--- src/rtl/param_updown_counter.sv ---
// -----------------------------------------------------------------------------
// param_updown_counter
//
// Parametrised up/down modulo counter with a built-in prescaler, synchronous
// parallel load, terminal-count and wrap-event outputs. The count range is
// 0..MAX_VAL. One count step happens every PRESCALE enabled clock cycles.
//
// Parameters:
//   WIDTH    - counter bit width (1..32)
//   MAX_VAL  - highest count value, MAX_VAL <= 2^WIDTH-1
//   PRESCALE - enabled clk cycles per count step (1..65535)
//
// Ports:
//   clk      in   system clock, rising-edge
//   rst      in   synchronous reset, active-high
//   En       in   count enable; low freezes count and prescaler
//   up_dn    in   direction, 1 = up, 0 = down
//   load     in   synchronous parallel load strobe (ignores En)
//   load_val in   value to load, clamped to MAX_VAL
//   cnt      out  current count (registered)
//   step     out  registered pulse, high in the cycle the new count appears
//   tc       out  terminal count, combinational from cnt and up_dn
//   wrap     out  registered pulse, high in the cycle after a wrap-around step
// -----------------------------------------------------------------------------
module param_updown_counter #(
  parameter int unsigned WIDTH    = 8,
  parameter int unsigned MAX_VAL  = 255,
  parameter int unsigned PRESCALE = 1
) (
  input  logic             clk,
  input  logic             rst,
  input  logic             En,
  input  logic             up_dn,
  input  logic             load,
  input  logic [WIDTH-1:0] load_val,
  output logic [WIDTH-1:0] cnt,
  output logic             step,
  output logic             tc,
  output logic             wrap
);

  // Prescaler needs at least one bit even when every cycle is a tick.
  localparam int unsigned PS_W = (PRESCALE > 1) ? $clog2(PRESCALE) : 1;

  localparam logic [WIDTH-1:0] MAX_C   = MAX_VAL[WIDTH-1:0];
  localparam logic [WIDTH-1:0] ZERO_C  = {WIDTH{1'b0}};
  // One bit wider so the clamp compare stays meaningful when MAX_VAL is all ones.
  localparam logic [WIDTH:0]   MAX_X   = {1'b0, MAX_C};
  localparam logic [PS_W-1:0]  PS_LAST = PS_W'(PRESCALE - 1);
  localparam logic [PS_W-1:0]  PS_ZERO = {PS_W{1'b0}};

  // Next value when stepping up: {wrap, count}
  function automatic logic [WIDTH:0] count_up(input logic [WIDTH-1:0] c);
    logic [WIDTH:0] r;
    if (c == MAX_C) begin
      r = {1'b1, ZERO_C};
    end else begin
      r = {1'b0, c + WIDTH'(1)};
    end
    return r;
  endfunction

  // Next value when stepping down: {wrap, count}
  function automatic logic [WIDTH:0] count_down(input logic [WIDTH-1:0] c);
    logic [WIDTH:0] r;
    if (c == ZERO_C) begin
      r = {1'b1, MAX_C};
    end else begin
      r = {1'b0, c - WIDTH'(1)};
    end
    return r;
  endfunction

  logic [WIDTH-1:0] cnt_q, cnt_d;
  logic [PS_W-1:0]  ps_q, ps_d;
  logic             step_q, step_d;
  logic             wrap_q, wrap_d;
  logic             tick_s;
  logic [WIDTH-1:0] load_clamped_s;
  logic [WIDTH:0]   stepped_s;

  // Clamp the parallel-load value into the legal count range.
  always_comb begin
    load_clamped_s = load_val;
    if ({1'b0, load_val} > MAX_X) begin
      load_clamped_s = MAX_C;
    end else begin
      load_clamped_s = load_val;
    end
  end

  // Prescaler: a tick fires on the last enabled cycle of each period; load restarts the period.
  always_comb begin
    ps_d   = ps_q;
    tick_s = 1'b0;
    if (load) begin
      ps_d = PS_ZERO;
    end else if (En) begin
      if (ps_q == PS_LAST) begin
        ps_d   = PS_ZERO;
        tick_s = 1'b1;
      end else begin
        ps_d = ps_q + PS_W'(1);
      end
    end else begin
      ps_d = ps_q;
    end
  end

  // Candidate count for a step in the currently requested direction.
  always_comb begin
    stepped_s = {1'b0, cnt_q};
    if (up_dn) begin
      stepped_s = count_up(cnt_q);
    end else begin
      stepped_s = count_down(cnt_q);
    end
  end

  // Count next-state: load beats a coincident tick, which is simply dropped.
  always_comb begin
    cnt_d  = cnt_q;
    step_d = 1'b0;
    wrap_d = 1'b0;
    if (load) begin
      cnt_d = load_clamped_s;
    end else if (tick_s) begin
      cnt_d  = stepped_s[WIDTH-1:0];
      step_d = 1'b1;
      wrap_d = stepped_s[WIDTH];
    end else begin
      cnt_d = cnt_q;
    end
  end

  // State registers with synchronous reset.
  always_ff @(posedge clk) begin
    if (rst) begin
      cnt_q  <= ZERO_C;
      ps_q   <= PS_ZERO;
      step_q <= 1'b0;
      wrap_q <= 1'b0;
    end else begin
      cnt_q  <= cnt_d;
      ps_q   <= ps_d;
      step_q <= step_d;
      wrap_q <= wrap_d;
    end
  end

  assign cnt  = cnt_q;
  assign step = step_q;
  assign wrap = wrap_q;
  assign tc   = up_dn ? (cnt_q == MAX_C) : (cnt_q == ZERO_C);

  param_updown_counter_chk #(
    .WIDTH   (WIDTH),
    .MAX_VAL (MAX_VAL)
  ) u_chk (
    .clk  (clk),
    .rst  (rst),
    .cnt  (cnt_q),
    .step (step_q),
    .wrap (wrap_q)
  );

endmodule

// -----------------------------------------------------------------------------
// param_updown_counter_chk
//
// Invariants of the counter: count stays in range, a wrap is always a step,
// and one cycle after reset everything is back at zero.
//
// Ports:
//   clk, rst  in  counter clock and reset
//   cnt       in  registered count
//   step      in  registered step pulse
//   wrap      in  registered wrap pulse
// -----------------------------------------------------------------------------
module param_updown_counter_chk #(
  parameter int unsigned WIDTH   = 8,
  parameter int unsigned MAX_VAL = 255
) (
  input logic             clk,
  input logic             rst,
  input logic [WIDTH-1:0] cnt,
  input logic             step,
  input logic             wrap
);

  localparam logic [WIDTH:0] MAX_X = {1'b0, MAX_VAL[WIDTH-1:0]};

  logic rst_q;

  // Remember that the previous edge was a reset edge.
  always_ff @(posedge clk) begin
    rst_q <= rst;
  end

  // Invariant checks sampled on every edge.
  always_ff @(posedge clk) begin
    if (rst_q) begin
      a_reset_vals: assert (cnt == {WIDTH{1'b0}} && !step && !wrap);
    end else begin
      a_in_range: assert ({1'b0, cnt} <= MAX_X);
      a_wrap_is_step: assert (!wrap || step);
    end
  end

endmodule

--- config.mk ---
export PLATFORM = ihp-sg13g2
export DESIGN_NAME = param_updown_counter
export DESIGN_NICKNAME = d
export VERILOG_FILES = /design/src/rtl/param_updown_counter.sv
export SDC_FILE = /design/constraint.sdc
export NUM_CORES = 1
export LEC_CHECK = 0
export BUFFER_PORTS_ARGS = -buffer_cell sg13g2_buf_2
export CELL_PAD_IN_SITES_DETAIL_PLACEMENT = 1
export CELL_PAD_IN_SITES_GLOBAL_PLACEMENT = 1
export CORE_AREA = 25 25 88 91
export CTS_CLUSTER_DIAMETER = 150
export DETAILED_ROUTE_END_ITERATION = 10
export DIE_AREA = 0 0 113 116
export PLACE_DENSITY_LB_ADDON = 0.1
export SLEW_MARGIN = 30
export SYNTH_ARGS = -nofsm -noshare
export SYNTH_HDL_FRONTEND = slang
export SYNTH_HIERARCHICAL = 1
export SYNTH_SLANG_ARGS = --single-unit
--- constraint.sdc ---
create_clock -name clk -period 1.4 [get_ports clk]
set_input_delay 0.35 -clock clk [delete_from_list [all_inputs] [get_ports clk]]
set_output_delay 0.35 -clock clk [all_outputs]
set_load 0.02 [all_outputs]
==> results by stage, run 1 <==
Run status:
- The flow ran to the end, and the final reports show no timing, DRC or antenna violations.

Timing:
- The final count of pins violating max slew is 0.
- The final-layout setup total negative slack is 0 ps.
- The final-layout worst hold slack is 348 ps.
- The number of hold violations in the final report is 0.
- The transition time at the pin with the least slew margin is 161 ps.
- The worst-case headroom to the max-slew limit is 93.6%.
- The minimum setup slack in the final design is 59.3 ps.
- Based on the critical path, the design can be clocked at up to 746 MHz.
- The clock arrives with 0.137 ps of skew.
- The number of max-fanout violations in the final report was 0.
- Setup violations remaining at the end of the flow were counted as 0.
- The shortest period the worst path allows is 1340 ps.
- The final period utilization is 95.8%.

Drt:
- In the detailed route, the total length drawn on Metal3 is 1.38 mm.
- The DRC violation count after routing is 0.
- The number of nets still failing antenna checks after routing is 0.
- The starting DRC count in detailed routing is 14.
- The wire length on Metal4 is 40 um.
- The highest metal layer carrying signal wires in the routed design is Metal4.
- For this block, wires on Metal2 add up to 1.69 mm.
- Summing over every cut layer, the via total after detailed routing is 679.
- Before antenna repair, the detailed router went through 4 iterations.
- The routed design has 3.11 mm of wire.
- After detailed routing, the number of vias per cell comes to 5.26.
- After detailed routing, the average wire length per cell comes to 24.1 um.

Finish:
- The library cells used most frequently in the layout, excluding fill and tap cells, are buf_2, buf_1, tiehi, dfrbpq_1, o21ai_1.
- The number of filler cells placed in the layout is 302.
- The area growth from synthesis to layout is 33.9%.
- In the final layout, the multi-input gates occupy 657 um2.
- The sequential cell area is 495 um2.
- The repair_antennas step left the layout with diodes totalling 0.
- The library cell used most frequently in the layout, excluding fill and tap cells, is buf_2.
- At the end of the flow, the number of nets in the layout was 144.
- The final design utilization is 40.4%.
- The count of cells in the finished layout, fillers not included, comes to 129.
- The post-route netlist has 24.8% of its cells at a drive strength greater than 1.

Clocking:
- The CTS root buffer is buf_2.
- Clock-pin slew was measured on the worst setup and hold paths at 60 ps.
- The number of clock buffers inserted by TritonCTS is 3.
- The number of levels the H-tree was split into is 1.
- The clock latency of the later-clocked register in the worst-skew pair is 170 ps.
- The CTS tree is done.
- The maximum clock insertion buffer count is 2.
- The TritonCTS sink count is 10.
- The number of buffers inserted for hold repair after clock tree synthesis is 0.

Critical path:
- The worst setup path is of the input pin to output pin kind.
- STA classifies the critical path startpoint as an input pin.
- The largest fanout of any net on the critical path is 7.
- The data arrival time at the worst-slack endpoint is 990 ps.
- The beginning of the critical path is up_dn.
- The worst setup path is captured at an output pin.
- The critical register-to-register path startpoint is cnt[1].
- STA puts the critical path data required time at 1050 ps.

Logic synthesis:
- Each instance of the synthesized netlist takes up on average 15.5 um2.
- The synthesized netlist occupies a cell area of 0.00121 mm2.
- Sequential elements use 40.5% of the synthesized area.
- For this run, the number of Yosys warnings is 3.
- The number of different library cells used by synthesis comes to 25.
- The gate count after technology mapping is 78.
- The dominant register cell in the synthesized netlist is dfrbpq_1.
- The synthesized design contains 10 register bits.

Floorplanning:
- The boundary pin count is 24.
- The x dimension of the die is 113 um.
- The number of well-tap cells placed is 0.
- The vertical die dimension is 116 um.
- The core footprint is 0.00401 mm2.
- The floorplan step defined a die boundary enclosing 0.0131 mm2.
- After floorplanning, the core was divided into 17 placement rows.
- Once the floorplan was initialized, standard cells occupied 30.1% of the core.

Placement:
- After detailed placement, the design holds a cell count of 117.
- The count of input and output buffers is 23.
- The routability-driven placement congestion ratio is 0.491.
- The post-DP HPWL is 2.43 mm.
- The post-place setup slack is 27.9 ps.

Worst hold path:
- The start point of the worst min-delay path is rst.
- In this run the worst hold path is classified as input pin to register.

Global routing:
- The global-route total usage across every layer is 3.43%.
- The total congestion overflow after global routing is 0.
- The largest net degree at the start of global routing is 9.
- The via count of the first global-routing pass is 734.
- The initial antenna violation count came to 0.
- The global-route wire length before repair is 4.80 mm.

Pwr:
- The power per standard cell area is 405 mW/mm2.
- The worst-case IR drop observed on VDD is 3980 uV.
- The static leakage is 143 nW.

Job:
- The max-capacitance violation count is 0.
==> layer usage <==
layer / track usage [%] / up-vias
Metal5: 0 / -
Metal4: 0 / 0
Metal1: - / 377
Metal2: 8.51 / 296
Metal3: 5.49 / 6
==> critical path, stage by stage <==
cell	delay [ps]
buf_2	100
and4_1	160
a22oi_1	100
or2_1	140
nor2_2	50
buf_2	100
==> synthesized netlist by cell type, types with 2 or more instances <==
| cell | instances | area, um2 |
|---|---|---|
| or3_1 | 2 | 25.4 |
| dfrbpq_1 | 10 | 490 |
| nor2_1 | 6 | 43.5 |
| inv_1 | 5 | 27.2 |
| or2_1 | 2 | 18.1 |
| o21ai_1 | 6 | 54.4 |
| a21oi_1 | 5 | 45.4 |
| nor4_2 | 2 | 43.5 |
| xor2_1 | 5 | 72.6 |
| or4_1 | 3 | 43.5 |
| and2_1 | 3 | 27.2 |
| nand3_1 | 5 | 45.4 |
| nor2b_1 | 3 | 27.2 |
| xnor2_1 | 2 | 29.0 |
| and3_1 | 2 | 25.4 |
| a22oi_1 | 5 | 54.2 |
| and4_1 | 2 | 29.0 |
| nand2_1 | 3 | 21.8 |
==> sequential cells by signal (all words and copies together) (netlist names) <==
name	count
step	1
wrap	1
cnt	8
==> layout make-up <==
type	instances	area share (%)
Timing Repair Buffer	41	21.0
Inverter	5	1.68
Multi-Input combinational cell	60	40.6
Tie cell	10	4.48
Clock buffer	3	1.68
Sequential cell	10	30.6
==> kinds of logic (layout without fill, tap and decap cells) <==
group,count (synthesis),after routing,synth area share [%]
AOI/OAI and AO/OA,16,16,12.7
and+or+nand+nor,36,36,31.4
xor gates and xnor gates,7,7,8.41
other,1,10,0.601
muxes,1,1,1.50
buffers and inverters,7,49,4.81
DFF,10,10,40.5
==> final timing paths <==
| check | to | slack, ps | depth (start not counted) |
|---|---|---|---|
| max | tc | 60 | 6 |
| min reg2reg | cnt[4] | 420 | 2 |
| min | cnt[0] | 350 | 2 |
| max reg2reg | cnt[6] | 370 | 5 |
==> power breakdown <==
| group | total [mW] | internal (mW) | switching (mW) |
|---|---|---|---|
| Sequential | 0.422 | 0.408 | 0.0143 |
| Combinational | 0.125 | 0.0562 | 0.0687 |
| Clock | 0.109 | 0.0429 | 0.0659 |
| Total | 0.656 | 0.507 | 0.149 |
==> stage by stage <==
stage | power, mW | cell area, um2
after floorplan | 0.496 | 1280
after global placement | 0.541 | 1520
after detailed placement | 0.545 | 1520
after CTS | 0.653 | 1550
after global routing | 0.693 | 1620
final | 0.656 | 1620
==> what timing repair did <==
action	CTS	global route
pin swaps	0	4
setup endpoints to repair	1	1
gates resized for setup	1	2
setup buffers	0	9
Note: power is estimated with default switching activity, not from simulation.
==> run 2: changes to the inputs <==
ABC_AREA = 1   (was not set)
clock period = 1.1 ns   (was 1.4 ns; I/O delays follow)
==> run 2 against run 1 <==
Combinational power up 40%. The flow now finishes with violations (negative setup slack). Power up 28%. Via count up 3.2%. Clock skew up 6.9 ps. Sequential power up 27%. Largest cell class unchanged. Highest routed layer unchanged.
==> results by stage, run 2 <==
Finish:
- The area of combinational cells with multiple inputs is 635 um2 (was 657 um2).
- Highest-count cells in the layout ignoring fill and taps: buf_2, buf_1, tiehi, nand2_2, nand2_1 (was buf_2, buf_1, tiehi, dfrbpq_1, o21ai_1).
- The area growth from synthesis to layout is 48.0% (was 33.9%).
- The total inserted antenna cells is 0 (unchanged).
- The sequential cell area is 503 um2 (was 495 um2).
- The number of flip-flops in the largest register is 8 (unchanged).
- The post-layout net count came to 161 (was 144).
- The share of cells above drive strength 1 is 37.0% (was 24.8%).
- The number of filler cells placed in the layout was 316 (was 302).

Global routing:
- The initial antenna violation count is 0 (unchanged).
- The global-route total usage across every layer is 3.39% (was 3.43%).
- The via count of the first global-routing pass was 756 (was 734).
- The largest net degree at the start of global routing is 8 (was 9).
- The total congestion overflow after global routing is 0 (unchanged).
- The global-route wire length before repair came to 4.73 mm (was 4.80 mm).

Timing:
- The transition time at the pin with the least slew margin is 165 ps (was 161 ps).
- Counting I/O delays and the setup requirement, the final critical path takes 1110 ps.
- The number of max-fanout violations in the final report is 0 (unchanged).
- The minimum setup slack in the final design came to -9.46 ps (was 59.3 ps).
- Setup repair after global routing could not meet its margin everywhere.
- The peak clock frequency supported by timing is 901 MHz.
- The final-layout setup total negative slack is -9.46 ps (was 0 ps).
- The clock skew is 7.04 ps (was 0.137 ps).
- The final-layout worst hold slack is 250 ps (was 348 ps).
- The worst-case headroom to the max-slew limit is 93.4% (was 93.6%).
- The final period utilization is 101%.
- The number of hold violations in the final report is 0 (unchanged).
- The final count of pins violating max slew is 0 (unchanged).
- The number of failing setup endpoints in the final timing report is 1 (was 0).

Drt:
- The number of nets still failing antenna checks after routing is 0 (unchanged).
- The via count was 701 (was 679).
- The starting DRC count in detailed routing is 31 (was 14).
- The post-detailed-route wirelength per cell was 22.3 um (was 24.1 um).
- The number of detailed-routing iterations run before antenna repair is 3 (was 4).
- The DRC violation count after routing is 0 (unchanged).
- The via density per instance is 4.80 (was 5.26).
- The final routed wirelength across all metal layers is 3.25 mm (was 3.11 mm).

Logic synthesis:
- The cell area after synthesis was 0.00117 mm2 (was 0.00121 mm2).
- The leading cell type by number of instances after synthesis is nand2_1 (was dfrbpq_1).
- The mean cell area of the mapped netlist is 14.1 um2 (was 15.5 um2).
- Top area cells in the synthesized netlist: dfrbpq_1, nand2_1, a22oi_1 (was dfrbpq_1, xor2_1, o21ai_1).
- The gate count after technology mapping is 83 (was 78).
- The sequential-to-total area share from yosys stat came to 41.9% (was 40.5%).
- The synthesis-stage register bit count is 10 (unchanged).
- Cell types with the highest counts after synthesis: nand2_1, dfrbpq_1, inv_1, nand3_1 (was dfrbpq_1, nor2_1, o21ai_1).
- The number of unique standard cell types used by synthesis is 19 (was 25).
- The dominant register cell in the synthesized netlist is dfrbpq_1 (unchanged).
- The warning count from the yosys run was 3 (unchanged).
- The cell accounting for the most synthesized area is dfrbpq_1 (unchanged).
- The portion of synthesized cell area occupied by the leading cell type is 41.9% (was 40.5%).

Critical path:
- The worst reg-to-reg setup slack is 40 ps (was 370 ps).
- The critical register-to-register path startpoint is cnt[0] (was cnt[1]).
- The critical path class is register to output pin (was input pin to output pin).
- The worst endpoint required time is 820 ps (was 1050 ps).
- The capture point of the worst reg-to-reg path is cnt[7] (was cnt[6]).
- The critical path launch point type is a register (was input pin).
- The kind of end point of the critical path was an output pin (unchanged).
- The end of the critical path is tc (unchanged).
- The largest fanout of any net on the critical path is 3 (was 7).
- The beginning of the critical path was cnt[0] (was up_dn).
- The data arrival time at the worst-slack endpoint is 830 ps (was 990 ps).
- The depth of the most critical reg-to-reg path is 12 (was 5).

Floorplanning:
- The starting utilization of the core area is 29.1% (was 30.1%).
- The vertical die dimension is 116 um (unchanged).
- The boundary pin count is 24 (unchanged).
- The number of well-tap cells placed is 0 (unchanged).
- The area enclosed by the die boundary is 0.0131 mm2 (unchanged).
- The x dimension of the die is 113 um (unchanged).
- The core footprint is 0.00401 mm2 (unchanged).
- The number of rows in the core area is 17 (unchanged).

Placement:
- The count of input and output buffers is 23 (unchanged).
- The routability-driven placement congestion ratio is 0.488 (was 0.491).
- The post-place setup slack is 0.466 ps (was 27.9 ps).
- The post-DP HPWL came to 2.44 mm (was 2.43 mm).

Run status:
- The final reports fail on negative setup slack.
- Status: complete, but fails checks (was complete, no violations).

Clocking:
- The clock slew at the register clock pins of the worst setup and hold paths is 50 ps (was 60 ps).
- The CTS tree is done (unchanged).
- The number of levels the H-tree was split into came to 1 (unchanged).
- The maximum clock insertion buffer count is 2 (unchanged).
- The clock latency of the later-clocked register in the worst-skew pair is 160 ps (was 170 ps).
- The number of buffers inserted for hold repair after clock tree synthesis was 0 (unchanged).
- The CTS root buffer was buf_2 (unchanged).
- The TritonCTS sink count was 10 (unchanged).
- The number of clock buffers inserted by TritonCTS is 3 (unchanged).

Pwr:
- The maximum ir drop on the vdd rail is 3230 uV (was 3980 uV).
- The static leakage was 135 nW (was 143 nW).
- The power per standard cell area is 486 mW/mm2 (was 405 mW/mm2).

Job:
- The max-capacitance violation count is 0 (unchanged).

Worst hold path:
- The worst min-delay path class is input pin to register (unchanged).
==> run 2: changes by cell type in the layout (fill, tap and decap cells not counted), sizes merged, moves of 3 or more <==
cell / change
buf: +11
inv: +3
nand2: +15
nand3: +3
nor2: +3
nor2b: -3
o21ai: -4
or4: -3
xor2: -3
==> run 2: worst max-delay path: stages (launching register included) <==
cell and delay (ps):
dfrbpq_2 210, nand2_2 70, nor2_2 80, nand2_2 50, nand2_2 40, nand2_2 60
nor2_2 80, buf_8 90
==> run 2: area by class of cell <==
class,count,area share [%]
Multi-Input combinational cell,63,36.7
Sequential cell,10,29.1
Timing Repair Buffer,52,25.3
Inverter,8,3.15
Tie cell,10,4.20
Clock buffer,3,1.57
==> run 2: routing by layer <==
layer,vias to the layer above,wire [um],track usage (%)
Metal3,4,1370,5.21
Metal4,0,11,0
Metal5,-,0,0
Metal2,293,1870,8.68
Metal1,404,-,-
==> run 2: worst min path at each step <==
stage / cells past startpoint / endpoint / slack [ps] / start
finish: 2 / cnt[1] / 250 / rst
floorplan: 1 / cnt[1] / 330 / rst
global placement: 2 / cnt[4] / 380 / cnt[4]
detailed placement: 2 / cnt[4] / 390 / cnt[4]
global route: 2 / cnt[1] / 240 / rst
CTS: 2 / cnt[1] / 240 / rst
==> run 2: cell families (layout without fill, tap and decap cells) <==
| kind of cell | Yosys count | count (layout) | share of synthesized area [%] |
|---|---|---|---|
| AO/OA/AOI/OAI | 17 | 17 | 14.7 |
| XOR/XNOR | 6 | 6 | 7.46 |
| buffers and inverters | 9 | 63 | 4.97 |
| flip-flops | 10 | 10 | 41.9 |
| other | 1 | 10 | 0.621 |
| AND/OR/NAND/NOR | 40 | 40 | 30.3 |
==> run 2: timing repair <==
item	4_1_cts	5_1_grt
setup buffers	12	7
pin swaps	4	10
endpoints found under the setup margin	1	2
gates resized for setup	11	9
==> run 2: through the flow <==
step           utilization (%)  area (um2)  instances  power [mW]
5_1_grt                   43.1        1730        146       0.886
6_report                  43.1        1730        146       0.840
3_3_place_gp              37.6        1510        125       0.682
4_1_cts                   41.5        1660        140       0.841
3_5_place_dp              37.6        1510        125       0.685
2_1_floorplan                -        1230         92       0.622
==> run 2: where the power goes <==
part | internal [mW] | total, mW | switching, mW
clock network | 0.0544 | 0.131 | 0.0768
logic | 0.0780 | 0.175 | 0.0970
registers | 0.519 | 0.534 | 0.0149
total | 0.651 | 0.840 | 0.189
==> run 3: changes to the inputs <==
SKIP_CTS_REPAIR_TIMING = 1   (was not set)
==> run 3 against run 2 <==
The flow still finishes with violations (negative setup slack). Sequential power barely moved. First-iteration DRC count increased by 9.7%. Cell count down 3.4%. Register-to-register slack better by 40 ps. Combinational power fell by 6%. Power is 1.3% lower. Clock skew down 0.55 ps.
==> results by stage, run 3 (synthesis gave the netlist of run 2 again) <==
Finish:
- The total inserted antenna cells is 0 (unchanged).
- Highest-count cells in the layout ignoring fill and taps: buf_2, buf_1, nand2_1, tiehi, nand3_1 (was buf_2, buf_1, tiehi, nand2_2, nand2_1).
- The post-layout net count is 156 (was 161).
- The library cell used most frequently in the layout, excluding fill and tap cells, is buf_2.
- The area growth from synthesis to layout is 42.9% (was 48.0%).
- The final design utilization is 41.6% (was 43.1%).
- The share of cells above drive strength 1 is 32.6% (was 37.0%).
- The number of flip-flops in the largest register is 8 (unchanged).

Timing:
- The final period utilization is 103% (was 101%).
- The clock skew came to 6.49 ps (was 7.04 ps).
- The minimum setup slack in the final design is -36.8 ps (was -9.46 ps).
- The number of failing setup endpoints in the final timing report came to 1 (unchanged).
- Unrepaired setup endpoints after global routing: yes (unchanged).
- The shortest period the worst path allows is 1140 ps (was 1110 ps).
- The transition time at the pin with the least slew margin is 167 ps (was 165 ps).
- The peak clock frequency supported by timing came to 880 MHz (was 901 MHz).
- The number of max-fanout violations in the final report is 0 (unchanged).
- The worst-case headroom to the max-slew limit came to 93.3% (was 93.4%).
- The final count of pins violating max slew was 0 (unchanged).
- The number of hold violations in the final report is 0 (unchanged).
- The final-layout setup total negative slack is -36.8 ps (was -9.46 ps).

Worst hold path:
- The worst min-delay path class was input pin to register (unchanged).
- The hold-critical path endpoint was cnt[1] (unchanged).
- The number of stages on the worst hold path is 2 (unchanged).
- The start point of the worst min-delay path is rst (unchanged).

Floorplanning:
- The vertical die dimension is 116 um (unchanged).
- The number of rows in the core area is 17 (unchanged).
- The x dimension of the die is 113 um (unchanged).
- The starting utilization of the core area was 29.1% (unchanged).
- The core footprint is 0.00401 mm2 (unchanged).
- The boundary pin count is 24 (unchanged).
- The number of well-tap cells placed is 0 (unchanged).
- The area enclosed by the die boundary is 0.0131 mm2 (unchanged).

Clocking:
- The maximum clock insertion buffer count is 2 (unchanged).
- The TritonCTS sink count is 10 (unchanged).
- The number of clock buffers inserted by TritonCTS was 3 (unchanged).
- The number of levels the H-tree was split into is 1 (unchanged).
- The CTS tree is done (unchanged).
- The clock latency of the later-clocked register in the worst-skew pair was 160 ps (about the same).
- The clock slew at the register clock pins of the worst setup and hold paths came to 50 ps (about the same).
- The CTS root buffer is buf_2 (unchanged).

Pwr:
- The total design power was 829 uW (was 840 uW).
- The maximum ir drop on the vdd rail is 4760 uV (was 3230 uV).
- The total net switching power is 183 uW (was 189 uW).
- The power per standard cell area is 497 mW/mm2 (was 486 mW/mm2).
- The fraction of power spent switching nets is 22.1% (was 22.5%).
- The part of the total power dissipated in sequential elements is 64.5% (was 63.5%).
- The relative contribution of combinational cells to total power came to 19.7% (was 20.8%).
- The static leakage is 139 nW (was 135 nW).
- The internal power summed over all cells was 646 uW (was 651 uW).
- The clock network power share came to 15.7% (was 15.6%).

Critical path:
- The critical path class is register to output pin (unchanged).
- The worst endpoint required time is 820 ps (about the same).
- The data arrival time at the worst-slack endpoint came to 860 ps (was 830 ps).
- The critical register-to-register path startpoint is cnt[0] (unchanged).
- The worst reg-to-reg setup slack is 80 ps (was 40 ps).
- The kind of end point of the critical path is an output pin (unchanged).
- The capture point of the worst reg-to-reg path is cnt[3] (was cnt[7]).
- The depth of the most critical reg-to-reg path is 9 (was 12).
- The largest fanout of any net on the critical path is 5 (was 3).
- The critical path launch point type is a register (unchanged).

Global routing:
- The largest net degree at the start of global routing is 8 (unchanged).
- The via count of the first global-routing pass came to 714 (was 756).
- The global-route wire length before repair came to 4.44 mm (was 4.73 mm).
- The global-route total usage across every layer is 3.16% (was 3.39%).
- The initial antenna violation count is 0 (unchanged).
- The total congestion overflow after global routing is 0 (unchanged).

Placement:
- The post-DP HPWL is 2.44 mm (unchanged).
- The routability-driven placement congestion ratio is 0.488 (unchanged).
- The count of input and output buffers is 23 (unchanged).

Drt:
- The total routed wire length on the Metal2 layer came to 1.73 mm (was 1.87 mm).
- The number of detailed-routing iterations run before antenna repair is 4 (was 3).
- The via density per instance is 4.96 (was 4.80).
- The DRC violation count after routing is 0 (unchanged).
- The post-detailed-route wirelength per cell is 22.0 um (was 22.3 um).
- The final routed wirelength across all metal layers is 3.10 mm (was 3.25 mm).
- The starting DRC count in detailed routing was 34 (was 31).
- The wire length on Metal4 is 15 um (was 11 um).
- The via count was 699 (was 701).
- The Metal3 routed wirelength came to 1.35 mm (was 1.37 mm).
- The number of nets still failing antenna checks after routing is 0 (unchanged).

Run status:
- Status: complete, but fails checks (unchanged).
- Violated checks: negative setup slack (unchanged).

Job:
- The max-capacitance violation count is 0 (unchanged).
[run 3: cell types whose count changed in the layout (fill, tap and decap cells not counted)]
cell	before	now
inv_4	1	0
buf_2	27	25
inv_1	4	7
buf_1	27	24
nand2_1	9	12
nand2_2	9	6
inv_2	3	1
[run 3: stage by stage]
step / area (um2) / worst slack, ps / hold WS, ps / std cells
after floorplan: 1230 / 109 / 328 / 92
after global placement: 1510 / 35.4 / 378 / 125
after detailed placement: 1510 / 0.466 / 388 / 125
after CTS: 1530 / -104 / 244 / 128
after global routing: 1670 / -128 / 238 / 141
final: 1670 / -36.8 / 256 / 141
[run 3: routing by layer]
metal / vias up / part of all wire [%] / track usage [%]
Metal1: 396 / - / -
Metal2: 295 / 56 / 7.77
Metal3: 8 / 44 / 5.12
Metal4: 0 / 0.48 / 0
Metal5: - / 0 / 0
[run 3: power groups by stage]
| stage | Clock [mW] | Sequential, mW | Combinational, mW |
|---|---|---|---|
| floorplan | 0 | 0.549 | 0.0730 |
| global placement | 0 | 0.537 | 0.145 |
| detailed placement | 0 | 0.538 | 0.148 |
| CTS | 0.143 | 0.529 | 0.148 |
| global route | 0.154 | 0.535 | 0.182 |
| finish | 0.130 | 0.535 | 0.164 |
[run 3: how the worst max path moves through the flow]
stage	slack, ps	startpoint	end
floorplan	110	cnt[2]	tc
global placement	40	up_dn	cnt[4]
detailed placement	0.5	up_dn	tc
CTS	-100	cnt[4]	tc
global route	-130	cnt[0]	tc
finish	-40	cnt[0]	tc
[run 3: critical path, stage by stage (launching register included)]
cell      delay (ps)
dfrbpq_2         230
nand2_2           70
nor2_2            80
nand2_2           50
nand2_2           40
nand2_2           60
nor2_2            90
buf_8             90
[run 3: final cells by class]
type	count	area [um2]
Fill cell	319	2340
Sequential cell	10	503
Tie cell	10	72.6
Timing Repair Buffer	47	397
Clock buffer	3	27.2
Inverter	8	45.4
Multi-Input combinational cell	63	624
